Note: the PDK is modified. The flow below ran on ASAP7 with modified .lib files, in which the cells' delays, pin capacitances and power were randomly rescaled. The results are therefore not those of the original ASAP7. The other PDK files (.lef, .gds, wire RC) are unchanged.

<file path="config.mk">
export PLATFORM = asap7
export DESIGN_NAME = int_ctrl
export DESIGN_NICKNAME = d
export VERILOG_FILES = /design/src/rtl/int_ctrl.sv
export SDC_FILE = /design/constraint.sdc
export NUM_CORES = 1
export LEC_CHECK = 0
export BUFFER_PORTS_ARGS = -buffer_cell BUFx2_ASAP7_75t_R
export CORE_ASPECT_RATIO = 0.8
export CORE_MARGIN = 2.5
export CORE_UTILIZATION = 40
export CORNER = TC
export CTS_CLUSTER_DIAMETER = 15
export DETAILED_ROUTE_END_ITERATION = 16
export SYNTH_ARGS = -nofsm -noshare
export SYNTH_HDL_FRONTEND = slang
export SYNTH_SLANG_ARGS = --single-unit
export TC_NLDM_LIB_FILES = /design/modified/asap7sc7p5t_AO_RVT_TT_nldm_211120.lib /design/modified/asap7sc7p5t_INVBUF_RVT_TT_nldm_220122.lib /design/modified/asap7sc7p5t_OA_RVT_TT_nldm_211120.lib /design/modified/asap7sc7p5t_SIMPLE_RVT_TT_nldm_211120.lib /design/modified/asap7sc7p5t_SEQ_RVT_TT_nldm_220123.lib
</file>
<file path="constraint.sdc">
# times in ps, capacitances in fF
create_clock -name clk -period 500 [get_ports clk]
set_clock_uncertainty 20 [all_clocks]
set_input_delay 100 -clock clk [delete_from_list [all_inputs] [get_ports clk]]
set_output_delay 100 -clock clk [all_outputs]
set_load 10 [all_outputs]
</file>
<file path="src/rtl/int_ctrl.sv">
// int_ctrl: eight-line vectored interrupt controller with edge capture,
// enable mask, fixed priority (bit 0 highest) and in-service nesting.
module int_ctrl (
  input  logic       clk,
  input  logic       reset,
  input  logic [7:0] int_e,
  input  logic       mask_we,
  input  logic [7:0] mask_d,
  input  logic       ack,
  input  logic       eoi,
  output logic       irq,
  output logic [2:0] int_id,
  output logic [7:0] int_a,
  output logic [7:0] pending,
  output logic [7:0] in_service,
  output logic [7:0] mask
);

  typedef enum logic {
    IDLE,
    REQ
  } state_t;

  state_t     state;
  logic [7:0] prev;
  logic [7:0] edge_v;
  logic [7:0] cand_v;
  logic [7:0] ack_set;
  logic [7:0] eoi_clr;
  logic [2:0] cand_id;
  logic [2:0] is_id;
  logic       is_any;
  logic       eligible;

  function automatic logic [2:0] low_idx(input logic [7:0] v);
    logic [2:0] r;
    r = 3'd0;
    for (int i = 7; i >= 0; i--) begin
      if (v[i]) r = 3'(i);
    end
    return r;
  endfunction

  assign edge_v  = int_e & ~prev;
  assign cand_v  = pending & mask;
  assign cand_id = low_idx(cand_v);
  assign is_id   = low_idx(in_service);
  assign is_any  = |in_service;

  // Nesting only for strictly higher priority than the
  // highest-priority interrupt currently in service.
  assign eligible = (|cand_v) && (!is_any || (cand_id < is_id));

  assign ack_set = (state == REQ && ack) ? (8'd1 << int_id) : 8'd0;

  // Lowest set bit of in_service, taken from the pre-edge value.
  assign eoi_clr = eoi ? (in_service & (~in_service + 8'd1)) : 8'd0;

  assign int_a = irq ? (8'd1 << int_id) : 8'd0;

  always_ff @(posedge clk) begin
    if (reset) begin
      state      <= IDLE;
      prev       <= 8'hFF;
      pending    <= 8'h00;
      in_service <= 8'h00;
      mask       <= 8'h00;
      irq        <= 1'b0;
      int_id     <= 3'd0;
    end else begin
      prev <= int_e;
      if (mask_we) mask <= mask_d;
      // A fresh edge wins over the ack clear of the same line.
      pending    <= (pending & ~ack_set) | edge_v;
      in_service <= (in_service & ~eoi_clr) | ack_set;
      unique case (state)
        IDLE: begin
          if (eligible) begin
            state  <= REQ;
            irq    <= 1'b1;
            int_id <= cand_id;
          end
        end
        REQ: begin
          if (ack) begin
            state <= IDLE;
            irq   <= 1'b0;
          end
        end
        default: begin
          state <= IDLE;
          irq   <= 1'b0;
        end
      endcase
    end
  end

endmodule

</file>
<file path="asap7_excerpts/config.mk">
# Excerpt of asap7/config.mk
# A value set with ?= is a default, which the design's own settings replace.
export DONT_USE_CELLS          = *x1p*_ASAP7* *xp*_ASAP7*
export DONT_USE_CELLS          += SDF* ICG*
export PLACE_DENSITY ?= 0.60
export MIN_ROUTING_LAYER       ?= M2
export MIN_CLK_ROUTING_LAYER   ?= M4
export MAX_ROUTING_LAYER       ?= M7
</file>
<file path="asap7_excerpts/tech.lef">
# Excerpt of asap7/lef/asap7_tech_1x_201209.lef
LAYER M1
  TYPE ROUTING ;
  DIRECTION VERTICAL ;
  PITCH 0.036 ;
  WIDTH 0.018 ;
END M1
LAYER M2
  TYPE ROUTING ;
  DIRECTION HORIZONTAL ;
  WIDTH 0.018 ;
  PITCH 0.045 0.036 ;
END M2
LAYER M3
  TYPE ROUTING ;
  DIRECTION VERTICAL ;
  PITCH 0.036 ;
  WIDTH 0.018 ;
END M3
LAYER M4
  TYPE ROUTING ;
  DIRECTION HORIZONTAL ;
  PITCH 0.048 ;
  WIDTH 0.024 ;
END M4
LAYER M5
  TYPE ROUTING ;
  DIRECTION VERTICAL ;
  PITCH 0.048 ;
  WIDTH 0.024 ;
END M5
LAYER M6
  TYPE ROUTING ;
  DIRECTION HORIZONTAL ;
  PITCH 0.064 ;
  WIDTH 0.032 ;
END M6
LAYER M7
  TYPE ROUTING ;
  DIRECTION VERTICAL ;
  PITCH 0.064 ;
  WIDTH 0.032 ;
  TYPE ROUTING ;
  DIRECTION VERTICAL ;
END M7
# Excerpt of asap7/lef/asap7sc7p5t_28_R_1x_220121a.lef
SITE asap7sc7p5t
  CLASS CORE ;
  SIZE 0.054 BY 0.270 ;
END asap7sc7p5t
</file>
<file path="asap7_excerpts/setRC.tcl">
# Excerpt of asap7/setRC.tcl
# Resistance in kohm and capacitance in fF, per um of wire. Final timing uses extracted values instead.
set_layer_rc -layer M2 -resistance 4.62311E-02 -capacitance 1.84542E-01
set_layer_rc -layer M3 -resistance 3.63251E-02 -capacitance 1.53955E-01
set_layer_rc -layer M4 -resistance 2.03083E-02 -capacitance 1.89434E-01
set_layer_rc -layer M5 -resistance 1.93005E-02 -capacitance 1.71593E-01
set_layer_rc -layer M6 -resistance 1.18619E-02 -capacitance 1.76146E-01
set_layer_rc -layer M7 -resistance 1.25311E-02 -capacitance 1.47030E-01
set_wire_rc -signal -resistance 3.23151E-02 -capacitance 1.73323E-01
set_wire_rc -clock -resistance 5.13971E-02 -capacitance 1.44549E-01
</file>
<file path="asap7_excerpts/modified/cells.lib">
/* Modified .lib (not the original ASAP7 values) */
/* Excerpt of the modified library that the flow read. Cells: for some kinds of gate, the type with
   the most instances after synthesis of the first run. Some cells of the worst setup path after
   synthesis of the first run are included. Some of that path's arcs have their delay table, with
   only the index points near the path's slews and loads. Further tables are examples, with their
   first few index points only. All files have the units and conditions of the first. Everything
   else is left out. */
/* /design/modified/asap7sc7p5t_AO_RVT_TT_nldm_211120.lib (modified) */
library (asap7sc7p5t_AO_RVT_TT_nldm_211120) {
  delay_model : table_lookup;
  capacitive_load_unit (1,ff);
  leakage_power_unit : "1pW";
  time_unit : "1ps";
  voltage_unit : "1V";
  nom_voltage : 0.7;
  lu_table_template (delay_template_7x7_x1) {
    variable_1 : input_net_transition;
    variable_2 : total_output_net_capacitance;
  }
  power_lut_template (power_template_7x7_x1) {
    variable_1 : input_transition_time;
    variable_2 : total_output_net_capacitance;
  }
  cell (AO21x1_ASAP7_75t_R) {
    area : 0.08748;
    leakage_power () {
      value : 132.253;
    }
    pin (Y) {
      direction : output;
      function : "(A1 * A2) + (B)";
      timing () {
        related_pin : "A1";
        timing_sense : positive_unate;
        timing_type : combinational;
        cell_rise (delay_template_7x7_x1) {
          index_1 ("5, 10, 20");
          index_2 ("0.72, 1.44");
          values ( \
            "15.1456, 18.1183", \
            "16.152, 19.1233", \
            "18.0006, 20.975" \
          );
        }
      }
      internal_power () {
        related_pin : "B";
        when : "(!A1 * !A2)";
        rise_power (power_template_7x7_x1) {
          index_1 ("5, 10, 20");
          index_2 ("0.72, 1.44");
          values ( \
            "0.0747933, 0.0777932", \
            "0.0717149, 0.0745454", \
            "0.0686986, 0.0710842" \
          );
        }
      }
    }
    pin (A1) {
      direction : input;
      capacitance : 0.511543;
      rise_capacitance : 0.511543;
      fall_capacitance : 0.503681;
    }
    pin (A2) {
      direction : input;
      capacitance : 0.524418;
      rise_capacitance : 0.524418;
      fall_capacitance : 0.524041;
    }
    pin (B) {
      direction : input;
      capacitance : 0.525078;
      rise_capacitance : 0.519349;
      fall_capacitance : 0.525078;
    }
  }
}
/* /design/modified/asap7sc7p5t_INVBUF_RVT_TT_nldm_220122.lib (modified) */
library (asap7sc7p5t_INVBUF_RVT_TT_nldm_211120) {
  lu_table_template (delay_template_7x7_x1) {
    variable_1 : input_net_transition;
    variable_2 : total_output_net_capacitance;
  }
  power_lut_template (power_template_7x7_x1) {
    variable_1 : input_transition_time;
    variable_2 : total_output_net_capacitance;
  }
  cell (BUFx2_ASAP7_75t_R) {
    area : 0.0729;
    leakage_power () {
      value : 261.938;
    }
    pin (Y) {
      direction : output;
      function : "A";
      timing () {
        related_pin : "A";
        timing_sense : positive_unate;
        timing_type : combinational;
        cell_fall (delay_template_7x7_x1) {
          index_1 ("5, 10, 20");
          index_2 ("5.76, 11.52, 23.04");
          values ( \
            "20.0854, 27.344, 41.4703", \
            "21.3661, 28.6251, 42.7772", \
            "24.0116, 31.3471, 45.4923" \
          );
        }
      }
    }
    pin (A) {
      direction : input;
      capacitance : 0.534279;
      rise_capacitance : 0.534279;
      fall_capacitance : 0.53423;
    }
  }
  cell (INVx1_ASAP7_75t_R) {
    area : 0.04374;
    leakage_power () {
      value : 53.7167;
    }
    pin (Y) {
      direction : output;
      function : "!A";
      timing () {
        related_pin : "A";
        timing_sense : negative_unate;
        timing_type : combinational;
        cell_rise (delay_template_7x7_x1) {
          index_1 ("20, 40, 80");
          index_2 ("11.52, 23.04");
          values ( \
            "52.8401, 96.4858", \
            "60.0125, 103.486", \
            "74.8351, 118.109" \
          );
        }
      }
      internal_power () {
        related_pin : "A";
        rise_power (power_template_7x7_x1) {
          index_1 ("5, 10");
          index_2 ("0.72, 1.44, 2.88");
          values ( \
            "0.0948293, 0.0973105, 0.0989867", \
            "0.0906649, 0.0930056, 0.0937225" \
          );
        }
      }
    }
    pin (A) {
      direction : input;
      capacitance : 0.700519;
      rise_capacitance : 0.700519;
      fall_capacitance : 0.700201;
    }
  }
}
/* /design/modified/asap7sc7p5t_OA_RVT_TT_nldm_211120.lib (modified) */
library (asap7sc7p5t_OA_RVT_TT_nldm_211120) {
  lu_table_template (delay_template_7x7_x1) {
    variable_1 : input_net_transition;
    variable_2 : total_output_net_capacitance;
  }
  cell (OA211x2_ASAP7_75t_R) {
    area : 0.11664;
    leakage_power () {
      value : 313.723;
    }
    pin (Y) {
      direction : output;
      function : "(A1 * B * C) + (A2 * B * C)";
      timing () {
        related_pin : "A1";
        timing_sense : positive_unate;
        timing_type : combinational;
        cell_rise (delay_template_7x7_x1) {
          index_1 ("5, 10");
          index_2 ("1.44, 2.88, 5.76");
          values ( \
            "19.2764, 22.3442, 27.4661", \
            "20.3089, 23.3804, 28.4963" \
          );
        }
      }
    }
    pin (A1) {
      direction : input;
      capacitance : 0.536901;
      rise_capacitance : 0.531435;
      fall_capacitance : 0.536901;
    }
    pin (A2) {
      direction : input;
      capacitance : 0.568599;
      rise_capacitance : 0.568316;
      fall_capacitance : 0.568599;
    }
    pin (B) {
      direction : input;
      capacitance : 0.433193;
      rise_capacitance : 0.433193;
      fall_capacitance : 0.426304;
    }
    pin (C) {
      direction : input;
      capacitance : 0.444899;
      rise_capacitance : 0.444899;
      fall_capacitance : 0.435442;
    }
  }
}
/* /design/modified/asap7sc7p5t_SIMPLE_RVT_TT_nldm_211120.lib (modified) */
library (asap7sc7p5t_SIMPLE_RVT_TT_nldm_211120) {
  lu_table_template (delay_template_7x7_x1) {
    variable_1 : input_net_transition;
    variable_2 : total_output_net_capacitance;
  }
  cell (AND2x2_ASAP7_75t_R) {
    area : 0.08748;
    leakage_power () {
      value : 272.611;
    }
    pin (Y) {
      direction : output;
      function : "(A * B)";
    }
    pin (A) {
      direction : input;
      capacitance : 0.589658;
      rise_capacitance : 0.589658;
      fall_capacitance : 0.573526;
    }
    pin (B) {
      direction : input;
      capacitance : 0.642113;
      rise_capacitance : 0.64175;
      fall_capacitance : 0.642113;
    }
  }
  cell (AND3x1_ASAP7_75t_R) {
    area : 0.08748;
    pin (Y) {
      direction : output;
      function : "(A * B * C)";
      timing () {
        related_pin : "A";
        timing_sense : positive_unate;
        timing_type : combinational;
        cell_rise (delay_template_7x7_x1) {
          index_1 ("80, 160, 320");
          index_2 ("5.76, 11.52, 23.04");
          values ( \
            "45.6243, 63.2207, 97.7953", \
            "52.8141, 70.3997, 105.331", \
            "63.112, 80.6565, 115.398" \
          );
        }
      }
    }
    pin (A) {
      direction : input;
      capacitance : 0.719501;
      rise_capacitance : 0.718704;
      fall_capacitance : 0.719501;
    }
    pin (B) {
      direction : input;
      capacitance : 0.674678;
      rise_capacitance : 0.674678;
      fall_capacitance : 0.660143;
    }
    pin (C) {
      direction : input;
      capacitance : 0.673794;
      rise_capacitance : 0.673794;
      fall_capacitance : 0.657918;
    }
  }
  cell (NAND2x1_ASAP7_75t_R) {
    area : 0.08748;
    leakage_power () {
      value : 156.925;
    }
    pin (Y) {
      direction : output;
      function : "(!A) + (!B)";
      timing () {
        related_pin : "A";
        timing_sense : negative_unate;
        timing_type : combinational;
        cell_rise (delay_template_7x7_x1) {
          index_1 ("5, 10");
          index_2 ("0.72, 1.44, 2.88");
          values ( \
            "10.4809, 13.4747, 19.314", \
            "12.2134, 15.3055, 21.1254" \
          );
        }
      }
    }
    pin (A) {
      direction : input;
      capacitance : 1.02979;
      rise_capacitance : 1.02979;
      fall_capacitance : 0.99213;
    }
    pin (B) {
      direction : input;
      capacitance : 1.02994;
      rise_capacitance : 1.0284;
      fall_capacitance : 1.02994;
    }
  }
  cell (NOR2x1_ASAP7_75t_R) {
    area : 0.08748;
    leakage_power () {
      value : 114.888;
    }
    pin (Y) {
      direction : output;
      function : "(!A * !B)";
      timing () {
        related_pin : "A";
        timing_sense : negative_unate;
        timing_type : combinational;
        cell_rise (delay_template_7x7_x1) {
          index_1 ("5, 10, 20");
          index_2 ("0.72, 1.44, 2.88");
          values ( \
            "5.41275, 7.04902, 10.2725", \
            "6.28966, 7.93885, 11.1791", \
            "7.68195, 9.51706, 12.7747" \
          );
        }
      }
    }
    pin (A) {
      direction : input;
      capacitance : 1.08147;
      rise_capacitance : 1.04084;
      fall_capacitance : 1.08147;
    }
    pin (B) {
      direction : input;
      capacitance : 1.09855;
      rise_capacitance : 1.09855;
      fall_capacitance : 1.09589;
    }
  }
  cell (OR2x2_ASAP7_75t_R) {
    area : 0.08748;
    leakage_power () {
      value : 138.171;
    }
    pin (Y) {
      direction : output;
      function : "(A) + (B)";
      timing () {
        related_pin : "A";
        timing_sense : positive_unate;
        timing_type : combinational;
        cell_rise (delay_template_7x7_x1) {
          index_1 ("5, 10, 20");
          index_2 ("1.44, 2.88");
          values ( \
            "14.7652, 17.4575", \
            "16.173, 18.8781", \
            "18.8603, 21.5304" \
          );
        }
      }
    }
    pin (A) {
      direction : input;
      capacitance : 0.592859;
      rise_capacitance : 0.579686;
      fall_capacitance : 0.592859;
    }
    pin (B) {
      direction : input;
      capacitance : 0.609294;
      rise_capacitance : 0.609294;
      fall_capacitance : 0.607884;
    }
  }
}
/* /design/modified/asap7sc7p5t_SEQ_RVT_TT_nldm_220123.lib (modified) */
library (asap7sc7p5t_SEQ_RVT_TT_nldm_220123) {
  lu_table_template (delay_template_7x7) {
    variable_1 : input_net_transition;
    variable_2 : total_output_net_capacitance;
  }
  power_lut_template (passive_power_template_7x1) {
    variable_1 : input_transition_time;
  }
  cell (DFFHQNx1_ASAP7_75t_R) {
    area : 0.2916;
    leakage_power () {
      value : 333.119;
    }
    pin (QN) {
      direction : output;
      function : "IQN";
      timing () {
        related_pin : "CLK";
        timing_sense : non_unate;
        timing_type : rising_edge;
        cell_fall (delay_template_7x7) {
          index_1 ("5, 10");
          index_2 ("0.72, 1.44");
          values ( \
            "27.2379, 30.3775", \
            "28.2812, 31.4199" \
          );
        }
      }
    }
    pin (CLK) {
      direction : input;
      capacitance : 0.460494;
      rise_capacitance : 0.460233;
      fall_capacitance : 0.460494;
      internal_power () {
        when : "(!D * !QN)";
        fall_power (passive_power_template_7x1) {
          index_1 ("5, 10");
          values ( \
            "0.516453, 0.513365" \
          );
        }
      }
    }
    pin (D) {
      direction : input;
      capacitance : 0.542057;
      rise_capacitance : 0.542057;
      fall_capacitance : 0.539035;
    }
    ff (IQN,IQNN) {
      clocked_on : "CLK";
      next_state : "!D";
    }
  }
}
</file>
The following results are with the modified .lib, not the original.
### Cells and area after synthesis of the first run, for the excerpt's cell types

Instances and area
* INVx1: count 38, area of all instances 1.662 µm²
* DFFHQNx1: count 37, area of all instances 10.789 µm²
* AO21x1: count 19, area of all instances 1.662 µm²
* AND2x2: count 16, area of all instances 1.400 µm²
* NAND2x1: count 16, area of all instances 1.400 µm²
* OA211x2: count 13, area of all instances 1.516 µm²
* AND3x1: count 13, area of all instances 1.137 µm²
* NOR2x1: count 12, area of all instances 1.050 µm²
* OR2x2: count 10, area of all instances 0.875 µm²
* BUFx2: count 9, area of all instances 0.656 µm²
* other types (19): count 43, area of all instances 5.395 µm²
* total: count 226, area of all instances 27.542 µm²

### Slew, load and delay along the worst setup path after synthesis of the first run

No wires, ideal clock.

* path type: register -> output
* launch clock arrival: 0.0 ps

Arc by arc
* DFFHQNx1: arc CLK -> QN, edge in and out rise -> fall, input slew 0.0 ps, output load 0.53 fF, arc delay 25.4 ps
* BUFx2: arc A -> Y, edge in and out fall -> fall, input slew 10.3 ps, output load 7.69 fF, arc delay 23.9 ps
* INVx1: arc A -> Y, edge in and out fall -> rise, input slew 22.5 ps, output load 12.69 fF, arc delay 58.2 ps
* AND3x1: arc A -> Y, edge in and out rise -> rise, input slew 108.3 ps, output load 10.00 fF, arc delay 61.1 ps

* arrival: 168.5 ps
* required time: 380.0 ps
* slack: 211.5 ps

The following results are with the modified .lib, not the original.
==> results of run 1 <==
[report_power, final]
part,switching (W),internal (W),leakage (nW),total [W]
Combinational,0.0000272,0.0000131,33.6,0.0000404
Clock,0.0000280,0.0000121,0.893,0.0000401
Sequential,0.00000549,0.0000829,12.0,0.0000884
[synth_stat cells, drive strengths merged (3+ instances only)]
library cell / n / area [sq um]
NAND2: 16 / 1.40
AOI21: 11 / 1.28
OR2: 10 / 0.875
OAI22: 3 / 0.437
DFFHQN: 37 / 10.8
OA211: 13 / 1.52
OR3: 6 / 0.525
BUF: 11 / 0.948
AND3: 13 / 1.14
AO21: 19 / 1.66
AND2: 17 / 1.55
INV: 40 / 1.78
AO22: 5 / 0.671
NOR2: 13 / 1.20
[worst register-to-register path, stage by stage (launching register included)]
cell      delay (ps)
DFFHQNx1          49
NOR2x2            12
OR4x1             29
OA211x2           29
AO32x1            36
OAI21x1           23
AO21x1            21
[stage by stage]
stage / instance area (sq um) / power [W] / util (%)
floorplan: 27.5 / 0.000124 / -
detailed placement: 32.2 / 0.000132 / 49.7
global route: 32.7 / 0.000175 / 50.5
CTS: 32.7 / 0.000170 / 50.5
finish: 32.7 / 0.000169 / 50.5
global placement: 32.2 / 0.000132 / 49.7
[sequential cells by signal (all words and copies together) (netlist names)]
name / flops
int_id: 3
prev: 8
irq: 1
pending: 8
state: 1
in_service: 8
mask: 8
[cell families after synthesis]
group,after synthesis,synth area share (%)
compound gates,62,26.3
simple gates,76,24.6
buf+inv,51,9.90
flops,37,39.2
[worst max-delay path by stage]
stage / from / endpoint / slack, ps / cells after the start
global route: int_id[1] / int_a[2] / 182 / 4
CTS: int_id[1] / int_a[2] / 190 / 4
global placement: reset / int_id[1] / 195 / 5
detailed placement: reset / int_id[1] / 193 / 5
floorplan: int_id[1] / int_a[3] / 211 / 3
finish: int_id[1] / int_a[2] / 191 / 4
[routing by layer]
layer,vias up,global-route usage [%],wire length (microns)
M7,-,0,0
M6,0,0,0
M5,0,2.22,52
M4,39,2.68,67
M3,90,7.07,246
M2,1021,8.61,249
M1,847,-,-
[area by class of cell]
type / count / area [sq um]
Inverter: 40 / 1.78
Fill cell: 400 / 32.1
Tap cell: 52 / 1.52
Sequential cell: 37 / 10.8
Timing Repair Buffer: 56 / 4.08
Clock buffer: 6 / 0.437
Multi-Input combinational cell: 138 / 14.0
Clock inverter: 2 / 0.117
==> results by group, run 1 <==
Status
  – Outcome: finished clean

Clock network
  – Clock Sinks: 37
  – CTS tree: built
  – Clock-pin slew on the worst setup and hold paths: 25 ps
  – Worst-Skew Late Latency: about 38 ps
  – Hold Buf Count CTS: 0
  – CTS root buf: BUFx2
  – Num CTS Buffers: 5
  – Post-CTS Setup Inserts: 0
  – Post-CTS sizing: 0
  – Clock buffer depth: 2
  – H-tree Lvls: 2

Global route
  – Global-route wire length before repair: 944 microns
  – Number of global-route vias before repair: ~1,900
  – Largest net degree at the start of global routing: 24
  – Gr usage total: 4.17%
  – Final global-route overflow total: 0

Final layout
  – Nets: ~300
  – Fraction of layout instances using a drive strength above 1: 40.5%
  – Finished Layout Cells: about 330
  – Ant diodes: 0
  – Most common cell after layout, fill and taps aside: BUFx2
  – Most frequent cells in the layout: BUFx2, INVx1, DFFHQNx1
  – Area Overhead vs Synth: 18.9%

Worst setup path
  – Setup CP Type: register to output pin
  – R2R cell count: 6
  – CP Cell Sequence: INVx1 > AND2x2 > AND2x2 > BUFx2
  – Most common cell on crit path: AND2x2
  – R2R Path Start: pending[0]
  – Worst Path Buf+Inv: 2
  – CP Max Fanout: 10
  – Endpoint class of the critical path: output pin
  – Arrival time worst endpoint: between 150 and 200 ps
  – R2R setup slack: 273 ps
  – Largest delay contributor family on the critical path: buffers and inverters
  – Critical-path top delay cell: DFFHQNx1
  – Critical Path Start Type: register
  – Critical path's largest stage delay: 52 ps
  – RR Endpoint: int_id[1]
  – Req. time, crit path: 380 ps

Timing
  – Final setup vio count: 0
  – Setup WS post-layout: around 190 ps
  – Crit path time final: just over 300 ps
  – Final Hold Viols: 0
  – Slew Limit Fails: 0
  – RSZ-0062 raised after global routing: no
  – Worst-Margin Slew: 115 ps
  – Fin Setup TNS: 0 ps
  – Slew headroom: around 64%
  – FMAX: ~3200 MHz
  – WHS: approximately 22 ps
  – Crit share post-route: between 60% and 70%

Worst hold path
  – Min-delay src: prev[2]
  – WHS Path Cells: 2
  – Worst min-delay path class: register to register
  – Worst Hold End: pending[2]

Flow run
  – Max Cap Viol: 0

Synth
  – Seq cells post-synth: 37
  – Ys Warns: 1
  – Commonest register cell after synthesis: DFFHQNx1
  – Post-Synthesis Cells: approximately 230
  – Post-Syn Area: between 20 and 30 sq um
  – Netlist cell types: 29
  – Post-synthesis sequential area ratio: about two fifths
  – Syn_area_per_cell: approximately 0.12 sq um
  – Post-synth ARST share: 0%
  – Syn_nets: 247

Routing
  – Routed WL: between 600 and 700 microns
  – DR WL/cell: ~1.9 microns
  – Initial DRC count: between 60 and 70
  – DR vias: roughly 2,000
  – Iteration count of the initial detailed-routing pass: 3
  – Vias per std cell: roughly 6.0
  – Post-DRT Antenna Nets: 0
  – Drt drc: 0

Floorplanning
  – Die ar.: ~180 sq um
  – FP Rows: 26
  – Initial core utilization: between 40 and 50%
  – Die Ht: 12.4 microns
  – Core area: 64.8 sq um
  – Die W: 14.3 microns
  – IO Count: 57

Power and ir drop
  – Peak VDD IR: 1.16 mV
  – PwrDens: 5160 nW/um^2
  – Leak: ~46 nW

Placed design
  – Worst Setup Slack post-DPL: 193 ps
  – Post-DP HPWL: about 510 microns
  – Port Buffers: 56
  – Cells after DPL: about 320
  – GPL Wtd Cong: around 0.54
(Power assumes the default switching activity.)
==> run 2, diff against run 1 <==
- clock period: 500 -> 310 ps (I/O delays scaled with it)
The following results are with the modified .lib, not the original.
==> results by group, run 2 (synthesized netlist as in run 1, its figures left out) <==
Timing
  – Slew Limit Fails: 0 (unchanged)
  – Slew headroom: 79.8% (+16 points)
  – Fin Setup TNS: 0 ps (unchanged)
  – Crit share post-route: just under 90%
  – Final Hold Viols: 0 (unchanged)
  – Worst-Margin Slew: 64.8 ps (-50.4 ps)
  – Final setup vio count: 0 (unchanged)
  – Setup WS post-layout: 40.9 ps (-150 ps)
  – RSZ-0062 raised after global routing: no
  – WHS: 21.8 ps (+0.289 ps)
  – Crit path time final: about 270 ps
  – FMAX: between 3000 and 4000 MHz

Placed design
  – Cells after DPL: 325 (+0.62%)
  – Worst Setup Slack post-DPL: 83.5 ps (-110 ps)
  – Post-DP HPWL: 517 microns (+1.6%)
  – DP Area: 32.4 sq um (+0.54%)
  – Port Buffers: 56 (unchanged)
  – GPL Wtd Cong: 0.540 (+0.39%)

Power and ir drop
  – Leak: 47.2 nW (+1.6%)
  – PwrDens: 8450 nW/um^2 (+64%)
  – Peak VDD IR: 1.66 mV (+42%)

Global route
  – Number of global-route vias before repair: 1,900 (-1.1%)
  – Final global-route overflow total: 0 (unchanged)
  – Largest net degree at the start of global routing: 23 (-4.2%)
  – Gr usage total: 4.17% (about the same)
  – Global-route wire length before repair: 946 microns (+0.21%)

Routing
  – Routed WL: 624 microns (+1.3%)
  – DR WL/cell: 1.88 microns (+0.99%)
  – Vias per std cell: 6.16 (+2.1%)
  – DR vias: 2,045 (+2.4%)
  – Drt drc: 0 (unchanged)
  – Wl on M2: 246 microns (-1.2%)
  – Iteration count of the initial detailed-routing pass: 4 (+1)
  – M3 wire len: 260 microns (+5.7%)
  – Post-DRT Antenna Nets: 0 (unchanged)
  – Initial DRC count: 55 (-19%)
  – Routed wl M4: 67 microns (unchanged)

Worst setup path
  – Setup CP Type: register to output pin
  – Endpoint class of the critical path: output pin
  – Req. time, crit path: 228 ps (-152 ps)
  – Critical Path Start Type: register
  – Critical-path top delay cell: DFFHQNx1
  – Arrival time worst endpoint: 187 ps (-2 ps)
  – Critical path's largest stage delay: 52 ps (about the same)
  – CP Cell Sequence: INVx1 > AND2x2 > AND2x2 > BUFx2
  – CP Max Fanout: 10 (unchanged)
  – Most common cell on crit path: AND2x2

Final layout
  – Post-route cell area: 33.0 sq um (+0.71%)
  – Nets: 301 (+0.67%)
  – Most frequent cells in the layout: BUFx2, INVx1, DFFHQNx1
  – Most common cell after layout, fill and taps aside: BUFx2
  – FF/Latch Area: 10.8 sq um (unchanged)
  – Fraction of layout instances using a drive strength above 1: 40.7% (+0.21 points)
  – Multi-input gate area: 14.0 sq um (unchanged)
  – Fill cell count: 378 (-5.5%)
  – Area Overhead vs Synth: 19.7%
  – Ant diodes: 0 (unchanged)
  – Finished Layout Cells: 332 (+0.30%)

Floorplanning
  – Initial core utilization: 42.5% (unchanged)
  – Die Ht: 12.4 microns (unchanged)
  – Die W: 14.3 microns (unchanged)
  – Die ar.: 177 sq um (unchanged)
  – FP Rows: 26 (unchanged)
  – IO Count: 57 (unchanged)
  – Core area: 64.8 sq um (unchanged)

Clock network
  – CTS tree: built
  – Post-CTS sizing: 0 (unchanged)
  – Post-CTS Setup Inserts: 0 (unchanged)
  – Clock Sinks: 37 (unchanged)
  – Hold Buf Count CTS: 0 (unchanged)
  – Worst-Skew Late Latency: 38 ps (about the same)
  – H-tree Lvls: 2 (unchanged)
  – Num CTS Buffers: 5 (unchanged)
  – Clock-pin slew on the worst setup and hold paths: 23 ps (-2 ps)
  – CTS root buf: BUFx2
  – Clock buffer depth: 2 (unchanged)

Status
  – Outcome: finished clean

Flow run
  – Max Cap Viol: 0 (unchanged)

Worst hold path
  – Worst min-delay path class: register to register
run 2: changes by cell type in the layout (fill, tap and decap cells not counted), sizes merged:
cell	previous run	this run
INV	42	40
BUF	62	65
run 2: final cells by class:
class | instances | area share [%]
Multi-Input combinational cell | 138 | 42.5
Sequential cell | 37 | 32.7
Timing Repair Buffer | 58 | 12.9
Inverter | 40 | 5.39
Tap cell | 52 | 4.60
Clock buffer | 7 | 1.86
run 2: per-stage QoR:
stage               total power (W)  util, %
finish                     0.000279     50.9
global route               0.000287     50.9
CTS                        0.000281     50.9
detailed placement         0.000214     49.9
global placement           0.000214     49.9
floorplan                  0.000200        -
run 2: worst max-delay path, delay by kind of cell, from the launching register on:
kind          cells  cell delay, ps
flops             1              52
simple gates      2              37
buf+inv           2              58
run 2: final timing paths:
check                                 from         end  slack (ps)  depth (start not counted)
worst max register to register  pending[0]   int_id[2]          88                          6
worst min register to register     prev[2]  pending[2]          22                          2
worst max-delay path             int_id[1]    int_a[2]          41                          4
worst min-delay path               prev[2]  pending[2]          22                          2
run 2: metal layers:
layer,global-route usage (%),vias to the layer above,part of all wire (%)
M3,7.33,96,42
M5,2.22,0,7.9
M7,0,-,0
M1,-,850,-
M2,8.14,1061,39
M4,2.88,38,11
M6,0,0,0
run 2: power by group:
part	leakage [nW]	total, W	internal [W]	switching (W)
clock	1.24	0.0000703	0.0000282	0.0000421
combinational	34.0	0.0000656	0.0000216	0.0000440
sequential	12.0	0.000143	0.000134	0.00000896
total	47.2	0.000279	0.000184	0.0000951
==> run 3, diff against run 2 <==
--- a/config.mk
+++ b/config.mk
@@ -7,2 +7,4 @@
 export LEC_CHECK = 0
+export ABC_AREA = 1
+export ABC_CLOCK_PERIOD_IN_PS = 310
 export BUFFER_PORTS_ARGS = -buffer_cell BUFx2_ASAP7_75t_R
==> constraint.sdc (replaced) <==
# times in ps, capacitances in fF
create_clock -name clk -period 310 [get_ports clk]
set_clock_uncertainty 20 [all_clocks]
set_input_delay 31 -clock clk [delete_from_list [all_inputs] [get_ports clk]]
set_output_delay 31 -clock clk [all_outputs]
set_load 10 [all_outputs]
The following results are with the modified .lib, not the original.
==> results by group, run 3 <==
Placed design
  – Worst Setup Slack post-DPL: 109 ps (+25.2 ps)
  – Post-DP HPWL: 542 microns (+4.9%)
  – Port Buffers: 56 (unchanged)
  – DP Area: 34.2 sq um (+5.8%)
  – Cells after DPL: 344 (+5.8%)
  – GPL Wtd Cong: 0.586 (+8.4%)

Worst setup path
  – Arrival time worst endpoint: 183 ps (-4 ps)
  – Setup CP Type: register to output pin
  – Setup crit start: int_id[0]
  – R2R cell count: 10 (+4)
  – CP Max Fanout: 10 (unchanged)
  – Endpoint class of the critical path: output pin
  – R2R Path Start: in_service[4]
  – Critical Path Start Type: register
  – Req. time, crit path: 259 ps (+31 ps)

Clock network
  – CTS root buf: BUFx2
  – Hold Buf Count CTS: 24 (+24)
  – CTS tree: built
  – Post-CTS Setup Inserts: 0 (unchanged)
  – Num CTS Buffers: 5 (unchanged)
  – H-tree Lvls: 2 (unchanged)
  – Clock Sinks: 37 (unchanged)
  – Worst-Skew Late Latency: 39 ps (about the same)
  – Clock-pin slew on the worst setup and hold paths: 27 ps (+4 ps)
  – Post-CTS sizing: 0 (unchanged)
  – Clock buffer depth: 2 (unchanged)

Global route
  – Gr usage total: 4.42% (+0.26 points)
  – Largest net degree at the start of global routing: 20 (-13%)
  – Number of global-route vias before repair: 2,058 (+8.3%)
  – Final global-route overflow total: 0 (unchanged)
  – Global-route wire length before repair: 1050 microns (+11%)

Floorplanning
  – Die W: 14.6 microns (+2.0%)
  – Die ar.: 184 sq um (+3.9%)
  – Die Ht: 12.7 microns (+1.9%)
  – Initial core utilization: 42.3% (-0.23 points)
  – FP Rows: 27 (+3.8%)
  – Core area: 69.3 sq um (+6.9%)
  – IO Count: 57 (unchanged)

Timing
  – Final setup vio count: 0 (unchanged)
  – Fin Setup TNS: 0 ps (unchanged)
  – Crit path time final: 234 ps (-34.8 ps)
  – RSZ-0062 raised after global routing: no
  – Crit share post-route: 75.6% (-11 points)
  – Final Hold Viols: 0 (unchanged)
  – Slew headroom: 57.7% (-22 points)
  – Slew Limit Fails: 0 (unchanged)
  – FMAX: 4270 MHz (+15%)
  – Setup WS post-layout: 75.7 ps (+34.8 ps)
  – Worst-Margin Slew: 135 ps (+70.5 ps)

Power and ir drop
  – Flop pwr share: 45.7% (-5.5 points)
  – Peak VDD IR: 3.23 mV (+95%)
  – Net switching power: 0.000125 W (+32%)
  – Switch share: 39.0% (+4.9 points)
  – Internal power: 0.000195 W (+6.4%)
  – Leak: 57.3 nW (+21%)
  – PwrDens: 8660 nW/um^2 (+2.4%)
  – Clock group share of total power: 23.7% (-1.5 points)
  – Gate power share: 30.6% (+7.1 points)

Routing
  – Routed WL: 673 microns (+7.9%)
  – DR vias: 2,231 (+9.1%)
  – M3 wire len: 300 microns (+15%)
  – Vias per std cell: 5.86 (-4.9%)
  – Wl on M2: 270 microns (+9.8%)
  – Routed wl M4: 67 microns (unchanged)
  – DR WL/cell: 1.77 microns (-6.0%)
  – Highest metal used: M5
  – Post-DRT Antenna Nets: 0 (unchanged)
  – Initial DRC count: 8 (-85%)
  – Iteration count of the initial detailed-routing pass: 4 (unchanged)
  – Drt drc: 0 (unchanged)

Synth
  – Syn_nets: 262 (+6.1%)
  – Yosys top cell by area: DFFHQNx1
  – Post-Syn Area: 29.3 sq um (+6.3%)
  – Post-Synthesis Cells: 241 (+6.6%)
  – Netlist cell types: 21 (-28%)
  – Post-synth top cells: INVx1, DFFHQNx1, OA21x2, NOR2x1, NAND2x1
  – Synth top area share: 36.9% (-2.3 points)
  – Cell with the most instances after synthesis: INVx1
  – Syn_area_per_cell: 0.121 sq um (-0.32%)
  – Area contributors post-synth: DFFHQNx1, OA21x2, NOR2x1
  – Seq cells post-synth: 37 (unchanged)
  – Post-synth ARST share: 0% (unchanged)
  – Post-synthesis sequential area ratio: 36.9% (-2.3 points)
  – Commonest register cell after synthesis: DFFHQNx1
  – Ys Warns: 1 (unchanged)

Final layout
  – Area Overhead vs Synth: 26.5%
  – Finished Layout Cells: 381 (+15%)
  – Most common cell after layout, fill and taps aside: BUFx2
  – Post-route cell area: 37.0 sq um (+12%)
  – Final core utilization: 53.5% (+2.6 points)
  – Ant diodes: 0 (unchanged)
  – Most frequent cells in the layout: BUFx2, INVx1, OA21x2, DFFHQNx1, NOR2x1
  – Fill cell count: 410 (+8.5%)
  – Fraction of layout instances using a drive strength above 1: 47.7% (+7.0 points)
  – Nets: 347 (+15%)

Worst hold path
  – Worst min-delay path class: input pin to register
  – Min-delay src: mask_d[3]
  – WHS Path Cells: 3 (+1)

Status
  – Outcome: finished clean

Flow run
  – Max Cap Viol: 0 (unchanged)
## run 3: cell count changes after synthesis, moves of 10 or more
cell | before | now
AND2x2 | 16 | 3
AND3x1 | 13 | 2
AO21x1 | 19 | 1
OR2x2 | 10 | 0
OA211x2 | 13 | 0
OA21x2 | 1 | 37
NOR2x1 | 12 | 33
## run 3: layout make-up
type	count	area, sq um	share of cell area (%)
clock inverter	1	0.0729	0.197
sequential	37	10.8	29.1
clock buffer	7	0.612	1.65
timing repair buffer	86	6.28	17.0
tap	54	1.57	4.25
multi-input combinational	142	15.1	40.8
inverter	54	2.58	6.97
## run 3: path summary, 6_finish.rpt
path                     end  slack, ps
setup reg to reg       state        106
hold / removal       mask[3]          2
setup / recovery    int_a[3]         76
hold reg to reg   pending[3]         25
## run 3: through the flow
stage / hold slack, ps / power [W]
after floorplan: 14.3 / 0.000227
after global placement: 25.0 / 0.000244
after detailed placement: 25.3 / 0.000244
after CTS: 1.16 / 0.000321
after global routing: 0.135 / 0.000330
final: 2.12 / 0.000321
## run 3: per-layer routing
layer	vias up	GRT usage [%]
M6	0	0
M1	935	-
M4	42	2.37
M3	121	8.14
M5	0	1.30
M7	-	0
M2	1133	9.79
## run 3: critical path, stage by stage (launching register included)
cell and delay [ps]:
DFFHQNx1 51, INVx2 33, AND4x1 28, BUFx2 28
## run 3: cells by family (layout without fill, tap and decap cells)
| family | Yosys count | after routing | share of synthesized area [%] |
|---|---|---|---|
| buf+inv | 62 | 148 | 11.5 |
| compound gates | 57 | 57 | 20.8 |
| simple gates | 85 | 85 | 30.9 |
| flops | 37 | 37 | 36.9 |
## run 3: power groups by stage
| stage | registers, W | clock network [W] | logic, W |
|---|---|---|---|
| 6_report | 0.000146 | 0.0000760 | 0.0000981 |
| 5_1_grt | 0.000147 | 0.0000813 | 0.000102 |
| 4_1_cts | 0.000147 | 0.0000766 | 0.0000976 |
| 3_5_place_dp | 0.000152 | 0 | 0.0000927 |
| 3_3_place_gp | 0.000152 | 0 | 0.0000925 |
| 2_1_floorplan | 0.000146 | 0 | 0.0000809 |
